**config.mk**
```make
export PLATFORM = asap7
export DESIGN_NAME = plab4_net_reorder_buf
export DESIGN_NICKNAME = d
export VERILOG_FILES = /design/src/rtl/plab4_net_reorder_buf.sv
export SDC_FILE = /design/constraint.sdc
export NUM_CORES = 1
export LEC_CHECK = 0
export BUFFER_PORTS_ARGS = -buffer_cell BUFx2_ASAP7_75t_R
export CAP_MARGIN = 20
export CORE_UTILIZATION = 55
export CORNER = TC
export CTS_CLUSTER_DIAMETER = 40
export DETAILED_ROUTE_END_ITERATION = 8
export PLACE_DENSITY = 0.74
export SYNTH_ARGS = -nofsm -noshare
export SYNTH_HDL_FRONTEND = slang
export SYNTH_SLANG_ARGS = --single-unit
export TNS_END_PERCENT = 10
```
**constraint.sdc**
```tcl
# times in ps, capacitances in fF
create_clock -name clk -period 750 [get_ports clk]
set_input_delay 75 -clock clk [delete_from_list [all_inputs] [get_ports clk]]
set_output_delay 75 -clock clk [all_outputs]
set_load 0.5 [all_outputs]
```
**src/rtl/plab4_net_reorder_buf.sv**
```systemverilog
// Ejection-side reorder buffer: accepts net messages out of order and
// releases them strictly in opaque-sequence order.
// Optional feature: define PLAB4_NET_REORDER_BYPASS_EN to let a head
// message pass straight through to the consumer with zero latency.
// Message layout (MSB..LSB): dest, src, opaque, payload.

module plab4_net_reorder_buf #(
  parameter int unsigned p_payload_nbits = 8,
  parameter int unsigned p_opaque_nbits  = 8,
  parameter int unsigned p_srcdest_nbits = 3,
  parameter int unsigned p_num_entries   = 4,
  localparam int unsigned c_msg_nbits = p_payload_nbits + p_opaque_nbits + 2 * p_srcdest_nbits,
  localparam int unsigned c_occ_nbits = $clog2(p_num_entries) + 1
) (
  input  logic                   clk,
  input  logic                   reset,
  input  logic                   in_val,
  output logic                   in_rdy,
  input  logic [c_msg_nbits-1:0] in_msg,
  output logic                   out_val,
  input  logic                   out_rdy,
  output logic [c_msg_nbits-1:0] out_msg,
  output logic [c_occ_nbits-1:0] occ,
  output logic                   err
);

  localparam int unsigned c_idx_nbits = $clog2(p_num_entries);
  localparam logic [p_opaque_nbits-1:0] c_num_entries = p_opaque_nbits'(p_num_entries);

  logic [c_msg_nbits-1:0]    data_q [p_num_entries];
  logic [p_num_entries-1:0]  valid_q, valid_d;
  logic [p_opaque_nbits-1:0] exp_seq_q, exp_seq_d;
  logic [c_occ_nbits-1:0]    occ_q, occ_d;
  logic                      err_q, err_d;

  logic [p_opaque_nbits-1:0] in_opaque;
  logic [p_opaque_nbits-1:0] in_dist;
  logic                      in_window;
  logic [c_idx_nbits-1:0]    in_idx;
  logic [c_idx_nbits-1:0]    head_idx;
  logic                      head_val;
  logic                      bypass;
  logic                      accept;
  logic                      drop;
  logic                      release_stored;
  logic                      advance;

  assign in_opaque = in_msg[p_payload_nbits +: p_opaque_nbits];
  // Modular distance keeps the window check seamless across sequence wrap.
  assign in_dist   = in_opaque - exp_seq_q;
  assign in_window = (in_dist < c_num_entries);
  assign in_idx    = in_opaque[c_idx_nbits-1:0];
  assign head_idx  = exp_seq_q[c_idx_nbits-1:0];
  assign head_val  = valid_q[head_idx];

  // The buffer never stalls the router; it drops bad messages instead.
  assign in_rdy = reset;

`ifdef PLAB4_NET_REORDER_BYPASS_EN
  // Head message arriving into an empty head slot with a ready consumer skips storage.
  assign bypass = in_val && in_rdy && (in_dist == '0) && !head_val && out_rdy;
`else
  assign bypass = 1'b0;
`endif

  assign accept         = in_val && in_rdy && in_window && !valid_q[in_idx] && !bypass;
  // Out-of-window or duplicate: the stored copy (if any) is kept.
  assign drop           = in_val && in_rdy && !(in_window && !valid_q[in_idx]);
  assign release_stored = head_val && out_rdy;
  assign advance        = release_stored || bypass;

  assign out_val = head_val || bypass;
  assign out_msg = bypass ? in_msg : data_q[head_idx];
  assign occ     = occ_q;
  assign err     = err_q;

  // Next-state for slot valid bits, head pointer, occupancy and error flag.
  always_comb begin
    valid_d   = valid_q;
    exp_seq_d = exp_seq_q;
    occ_d     = occ_q;
    err_d     = err_q | drop;
    // Accept targets an empty slot, release a full one, so they never collide.
    if (release_stored) valid_d[head_idx] = 1'b0;
    if (accept)         valid_d[in_idx]   = 1'b1;
    if (advance)        exp_seq_d = exp_seq_q + 1'b1;
    unique case ({accept, release_stored})
      2'b10:   occ_d = occ_q + 1'b1;
      2'b01:   occ_d = occ_q - 1'b1;
      default: occ_d = occ_q;
    endcase
  end

  // Control state with asynchronous active-low reset.
  always_ff @(posedge clk or negedge reset) begin
    if (!reset) begin
      valid_q   <= '0;
      exp_seq_q <= '0;
      occ_q     <= '0;
      err_q     <= 1'b0;
    end else begin
      valid_q   <= valid_d;
      exp_seq_q <= exp_seq_d;
      occ_q     <= occ_d;
      err_q     <= err_d;
    end
  end

  // Payload storage; contents are only meaningful under the matching valid bit.
  always_ff @(posedge clk) begin
    if (accept) data_q[in_idx] <= in_msg;
  end

endmodule

```
==> results of run 1 <==
[area by class of cell]
type	count	area [um2]
fill	752	58.9
multi-input combinational	392	39.7
sequential	104	31.7
timing repair buffer	59	4.39
tap	88	2.57
clock buffer	14	1.87
inverter	40	1.75
tie	16	0.700
clock inverter	2	0.190
[power breakdown]
group          leakage (nW)  internal (mW)  switching (mW)  total (mW)
combinational          48.5          0.183           0.143       0.326
sequential             21.6          0.234          0.0388       0.273
clock                  2.67         0.0482          0.0541       0.102
[worst max path at each step]
stage | from | endpoint | slack [ps]
after floorplan | in_msg[10] | occ[1] | 283
after global placement | in_msg[8] | data_q[3][5] | 244
after detailed placement | in_msg[8] | data_q[3][11] | 238
after CTS | exp_seq_q[0] | occ[1] | 243
after global routing | exp_seq_q[0] | occ[1] | 219
final | exp_seq_q[0] | occ[1] | 243
[sequential cells by signal, summed over array words and instances (netlist names)]
name and cells:
exp_seq_q 8, occ 3, err 1, valid_q 4
data_q 88
[cells in the final DEF (no fill, tap or decap), drive strengths merged, types with 2 or more instances in the layout]
master     count
MAJ            3
NOR2           8
XNOR2          6
AND3           6
OR3            8
OA22           2
NAND2        114
NAND3          3
OAI21         30
OA211         27
OR4            3
INV           42
OR2           28
OR5            5
AND2          12
BUF           73
DFFASRHQN     16
XOR2          10
DFFHQN        88
OA21          84
AO22           2
AND4           2
AO21          31
TIEHI         16
[layer usage]
metal	wire, um	GRT usage	up-vias
M1	-	-	1991
M2	534	0.189	2667
M3	639	0.172	195
M4	94	0.0296	32
M5	30	0.0209	0
M6	0	0	0
M7	0	0	-
[through the flow]
stage,instances,hold slack (ps),total power [mW],area (um2)
after floorplan,598,49.5,0.559,79.6
after global placement,699,51.0,0.603,80.8
after detailed placement,699,51.1,0.607,80.8
after CTS,715,11.6,0.704,82.9
after global routing,715,10.1,0.726,82.9
final,715,14.5,0.701,82.9
[logic make-up (layout without fill, tap and decap cells)]
group                    after synthesis  after routing  synth area share
AND/OR/NAND/NOR                      190            190             0.217
other                                  1             16          0.000554
XOR/XNOR                              16             16            0.0325
AO/OA/AOI/OAI                        182            182             0.246
buffers and inverters                 86            115            0.0941
adder cells (fa/ha/maj)                4              4           0.00758
flip-flops                           104            104             0.402
==> results.cfg, run 1 <==
[synthesis]
ys_async_sr_fraction = 0.154
synth_top_area_cell = DFFHQNx1
synth_seq_cells = 104
synth_most_common_cell = NAND2x1
synthCells = 583
synth_top_area_frac = 0.325
yosysSeqAreaShare = 0.402
yosys_warnings = 1
synth_flop_cell = DFFHQNx1
syn_avg_cell_area_um2 = 0.135
synth_area_um2 = 78.9
synthTopCellsByArea = DFFHQNx1, NAND2x1, OA21x2
synth_commonest_cells = NAND2x1, DFFHQNx1, OA21x2
synth_cell_types = 36

[clock_network]
postCtsHoldBufs = 0
numClockSinks = 104
clkLatencyLatePin_ps = 67
cts_root_buffer = BUFx4
cts_resized = 0
htree_levels = 3
cts_made_buffers = 9
cts_tree = done
clk_pin_slew_ps = 31
clock_path_buffers = 2
post-cts-setup-buffer-count = 0

[finish]
n_antenna_cell = 0
final_core_util = 0.585
drive_gt1_frac = 0.396
num-nets-final = 649
syn_to_final_growth_pct = 5.06

[floorplanning]
io_pins = 54
placementRows = 44
die_h_um = 14.0
coreArea_um2 = 142
start_util = 0.557
die_x_um = 14.0
dieArea_um2 = 195

[sta]
hold_viol = 0
rsz0062_at_grt = no
setup_ws_ps = 243
setup_violations = 0
relSlewSlack = 0.160
clock_skew_ps = 5.33
finalSetupTns_ps = 0
min_period_ps = 507
fin_crit_sh = 0.676
worst_pin_slew_ps = 269
slew_viol_final = 0
max_freq_mhz = 1970

[worst_setup_path]
reg2reg_slack_ps = 243
slowest_stage = INVx1
worstSetupStartpointType = flip-flop
cp-end-kind = flip-flop
path_depth = 10
cp.arrival_ps = 557
reg2reg_to = occ[1]
reg2reg_depth = 10
crit_family = buffers and inverters
cp.required_ps = 800
path_cells = BUFx3 -> INVx1 -> OA211x2 -> AO21x1 -> AND2x2 -> NAND2x1 -> FAx1 -> NOR2x1 -> OAI21x1 -> AND3x1
path_class = flip-flop to flip-flop
crit_buf_inv = 2
critical_path.max_stage_delay_ps = 84
crit_fanout = 28
r2r-start = exp_seq_q[0]

[place]
io_buffers = 53
dp_hpwl_um = 846
dpl_worst_slack_ps = 238
place_congestion = 0.546

[detailed_routing]
drc = 0
initialDrtViolationCount = 99
wl_um = 1300
viasPerCell = 6.83
drt_first_pass_iters = 3
routedWlPerCell_um = 1.82
drtAntennaViolNets = 0
vias = 4885

[job]
drv_cap = 0

[global_routing]
grtUsageTotal = 0.0848
grt_first_pass_wirelength_um = 2170
grt_pass1_vias = 4791
grt-ovfl-total = 0
grt_max_degree = 74

[pwr]
cellPowerDensity_nw_per_um2 = 8460
vdd_drop_max_mv = 1.87
p_leak_nw = 72.8

[min_path]
min_path_type = input pin to async pin

[status]
status = completed
Note: power is estimated with default switching activity, not from simulation.
==> run 2: changes to the inputs <==
- clock period: 750 -> 490 ps (I/O delays scaled with it)
==> results.cfg, run 2 (synthesized netlist as in run 1, its figures left out) <==
[pwr]
cellPowerDensity_nw_per_um2 = 12700
vdd_drop_max_mv = 3.74
total_power_mw = 1.06
p_leak_nw = 73.8

[clock_network]
cts_made_buffers = 9
clock_path_buffers = 2
clkLatencyLatePin_ps = 67
post-cts-setup-buffer-count = 0
htree_levels = 3
cts_tree = done
numClockSinks = 104
clk_pin_slew_ps = 28
cts_root_buffer = BUFx4

[detailed_routing]
routedWlPerCell_um = 1.77
drc = 0
vias = 5006
wl_um = 1280
initialDrtViolationCount = 101
drt_first_pass_iters = 3
viasPerCell = 6.94
drtAntennaViolNets = 0

[global_routing]
grt_max_degree = 75
grt-ovfl-total = 0
grtUsageTotal = 0.0839
grt_first_pass_wirelength_um = 2140
grt_pass1_vias = 4691

[min_path]
hold_depth = 2
min_path_type = input pin to flip-flop

[sta]
slew_viol_final = 0
min_period_ps = 463
setup_ws_ps = 26.7
worst_pin_slew_ps = 206
fin_crit_sh = 0.946
max_freq_mhz = 2160
setup_violations = 0
relSlewSlack = 0.355
hold_ws_ps = 6.63
finalSetupTns_ps = 0
rsz0062_at_grt = no
clock_skew_ps = 4.92
hold_viol = 0

[worst_setup_path]
reg2reg_depth = 10
cp.required_ps = 441
cp-end-kind = output port
path_class = flip-flop to output port
worstSetupStartpointType = flip-flop
reg2reg_slack_ps = 31
cp.arrival_ps = 414
crit_fanout = 74

[place]
dpl_worst_slack_ps = 39.4
place_congestion = 0.541
dp_hpwl_um = 833
placed_area_um2 = 81.5
dp_cells = 704
io_buffers = 53

[job]
drv_cap = 0

[finish]
final_area_um2 = 83.4
final_core_util = 0.588
num-nets-final = 656
syn_to_final_growth_pct = 5.65
reg_top3 = data_q: 88 flops, exp_seq_q: 8 flops, valid_q: 4 flops
n_antenna_cell = 0
final_cells = 721
final_cell_mix = NAND2x1, DFFHQNx1, OA21x2
final_common_cell = NAND2x1
largest_register = data_q
largest_reg_flops = 88
drive_gt1_frac = 0.403

[status]
status = completed

[floorplanning]
placementRows = 44
coreArea_um2 = 142
die_h_um = 14.0
io_pins = 54
die_x_um = 14.0
start_util = 0.557
dieArea_um2 = 195
==> run 2: changes by cell type in the layout (fill, tap and decap cells not counted), sizes merged <==
cell	before	now
BUF	73	80
INV	42	41
==> run 2: power by group <==
part | leakage [nW] | total, mW | internal, mW | switching (mW)
Sequential | 21.6 | 0.416 | 0.358 | 0.0582
Combinational | 50.1 | 0.504 | 0.283 | 0.221
Clock | 2.17 | 0.140 | 0.0622 | 0.0780
Total | 73.8 | 1.06 | 0.703 | 0.357
==> run 2: final timing paths <==
check	startpoint	end
max	exp_seq_q[1]	out_msg[13]
min	in_msg[18]	data_q[0][18]
max reg2reg	exp_seq_q[2]	occ[1]
min reg2reg	data_q[3][8]	data_q[3][8]
max in group asynchronous	reset	exp_seq_q[1]
min in group asynchronous	reset	exp_seq_q[6]
==> run 2: timing repair <==
item,in CTS,in global routing
gates resized for setup,1,0
hold buffers,1,1
endpoints found under the setup margin,14,0
hold endpoints to repair,16,4
==> run 2: area by class of cell <==
cell class | count | area, um2
sequential | 104 | 31.7
clock inverter | 1 | 0.0729
tie | 16 | 0.700
tap | 88 | 2.57
inverter | 40 | 1.76
fill | 758 | 58.4
timing repair buffer | 66 | 5.15
multi-input combinational | 392 | 39.7
clock buffer | 14 | 1.68
==> run 2: routing by layer <==
| metal | routed length, um | vias to the layer above | track usage |
|---|---|---|---|
| M1 | - | 2004 | - |
| M3 | 630 | 207 | 0.167 |
| M7 | 0 | - | 0 |
| M4 | 107 | 33 | 0.0300 |
| M5 | 29 | 0 | 0.0194 |
| M2 | 509 | 2762 | 0.191 |
| M6 | 0 | 0 | 0 |
==> run 2: worst max-delay path: stages (launching register included) <==
cell and delay (ps):
DFFASRHQNx1 66, BUFx3 93, INVx2 69, BUFx6f 46
OAI21x1 15, AO21x1 23, BUFx2 19
==> run 3: changes to the inputs <==
- ABC_AREA: default -> 1
==> results.cfg, run 3 <==
[clock_network]
clkLatencyLatePin_ps = 67
post-cts-setup-buffer-count = 0
cts_tree = done
clk_pin_slew_ps = 30
numClockSinks = 104
cts_resized = 0
clock_path_buffers = 2
cts_made_buffers = 9
htree_levels = 3
cts_root_buffer = BUFx4

[synthesis]
synth_area_um2 = 86.1
synth_cell_types = 33
synth_flop_cell = DFFHQNx1
yosysSeqAreaShare = 0.368
synth_top_area_frac = 0.298
synth_top_area_cell = DFFHQNx1
synthTopCellsByArea = DFFHQNx1, NAND2x1, OR3x1
yosys_warnings = 1
syn_avg_cell_area_um2 = 0.121
synthCells = 713
ys_async_sr_fraction = 0.154
synth_most_common_cell = NAND2x1
synth_commonest_cells = NAND2x1, INVx1, DFFHQNx1
synth_seq_cells = 104

[worst_setup_path]
cp-end-kind = flip-flop
worstSetupStartpointType = flip-flop
path_class = flip-flop to flip-flop
crit_fanout = 8
cp.required_ps = 540
reg2reg_slack_ps = 55
cp.arrival_ps = 485

[global_routing]
grtUsageTotal = 0.0937
grt-ovfl-total = 0
grt_max_degree = 57
grt_first_pass_wirelength_um = 2540
grt_pass1_vias = 5455

[sta]
worst_pin_slew_ps = 221
clock_skew_ps = 4.82
rsz0062_at_grt = no
max_freq_mhz = 2300
finalSetupTns_ps = 0
slew_viol_final = 0
min_period_ps = 435
setup_violations = 0
hold_viol = 0
relSlewSlack = 0.309
fin_crit_sh = 0.888
hold_ws_ps = 10.1

[floorplanning]
placementRows = 46
start_util = 0.556
dieArea_um2 = 211
die_h_um = 14.5
die_x_um = 14.5
io_pins = 54
coreArea_um2 = 155

[pwr]
vdd_drop_max_mv = 2.48
p_leak_nw = 76.1
total_power_uw = 914
cellPowerDensity_nw_per_um2 = 9910

[finish]
largest_reg_flops = 88
num-nets-final = 791
final_cell_mix = NAND2x1, INVx1, DFFHQNx1
syn_to_final_growth_pct = 7.04
largest_register = data_q
final_common_cell = NAND2x1
reg_top3 = data_q: 88 flops, exp_seq_q: 8 flops, valid_q: 4 flops
nFillCells = 879
n_antenna_cell = 0
drive_gt1_frac = 0.155

[detailed_routing]
drtAntennaViolNets = 0
initialDrtViolationCount = 115
vias = 5704
viasPerCell = 6.62
drt_first_pass_iters = 4
routedWlPerCell_um = 1.82
wl_um = 1570
drc = 0

[place]
dp_hpwl_um = 1030
io_buffers = 53
place_congestion = 0.531

[job]
drv_cap = 0

[min_path]
min_path_type = input pin to flip-flop

[status]
status = completed
## run 3: changes by cell type after synthesis, sizes merged, moves of 20 or more
cell,before,now
OR3,8,83
INV,40,144
OR2,28,0
OA21,84,3
OA211,27,0
AO22,2,22
AO221,1,22
NAND2,114,171
AO21,31,6
## run 3: power by group
group / internal [mW] / switching [mW]
combinational: 0.157 / 0.217
sequential: 0.354 / 0.0352
clock: 0.0694 / 0.0815
## run 3: logic make-up after synthesis
group	count (synthesis)	share of synthesized area
AO/OA/AOI/OAI	98	0.142
XOR/XNOR	18	0.0340
adder cells (fa/ha/maj)	1	0.00237
buffers and inverters	186	0.125
flip-flops	104	0.368
other	1	0.000508
AND/OR/NAND/NOR	305	0.328
## run 3: stage by stage
step | cell area (um2) | utilization | setup WS [ps] | cells
4_1_cts | 92.2 | 0.595 | 53.4 | 861
3_5_place_dp | 90.0 | 0.581 | 57.4 | 842
3_3_place_gp | 90.0 | 0.581 | 65.5 | 842
6_report | 92.2 | 0.595 | 54.9 | 861
5_1_grt | 92.2 | 0.595 | 35.0 | 861
2_1_floorplan | 86.8 | - | 93.0 | 728
## run 3: cell type report
type | instances | area (um2) | area share
Tap cell | 92 | 2.68 | 0.0291
Timing Repair Buffer | 67 | 5.22 | 0.0566
Inverter | 144 | 6.33 | 0.0686
Clock buffer | 15 | 1.85 | 0.0201
Sequential cell | 104 | 31.7 | 0.344
Multi-Input combinational cell | 422 | 43.6 | 0.473
Tie cell | 16 | 0.700 | 0.00759
Clock inverter | 1 | 0.0729 | 0.000791
## run 3: layer usage
layer,vias up,global-route usage,wire length [um],part of all wire
M7,-,0,0,0
M3,279,0.198,803,0.51
M6,0,0,0,0
M5,0,0.0275,45,0.029
M2,3077,0.206,587,0.37
M1,2299,-,-,-
M4,49,0.0221,130,0.083
## run 3: path summary, 6_finish.rpt
path | from | endpoint | cells after the start
worst min register to register | data_q[2][9] | data_q[2][9] | 1
min in group asynchronous | reset | exp_seq_q[4] | 3
max in group asynchronous | reset | exp_seq_q[5] | 4
worst max register to register | exp_seq_q[4] | occ[2] | 15
worst max-delay path | exp_seq_q[4] | occ[2] | 15
worst min-delay path | out_rdy | valid_q[0] | 3
## run 3: repair_timing
| action | CTS | global route |
|---|---|---|
| hold buffers | 3 | 0 |
| setup endpoints to repair | 0 | 0 |
| endpoints found under the hold margin | 16 | 0 |
## run 3: worst max-delay path, stage by stage, from the launching register on
cell and delay, ps:
DFFASRHQNx1 97, NAND2x2 35, AOI21x1 25, INVx1 16
NAND2x1 13, NAND3x1 17, NOR3x1 22, NAND3x2 37
OAI21x1 27, FAx1 29, INVx1 18, NOR2x1 19
INVx1 14, NAND3x1 21, NAND3x1 13, NAND2x1 12
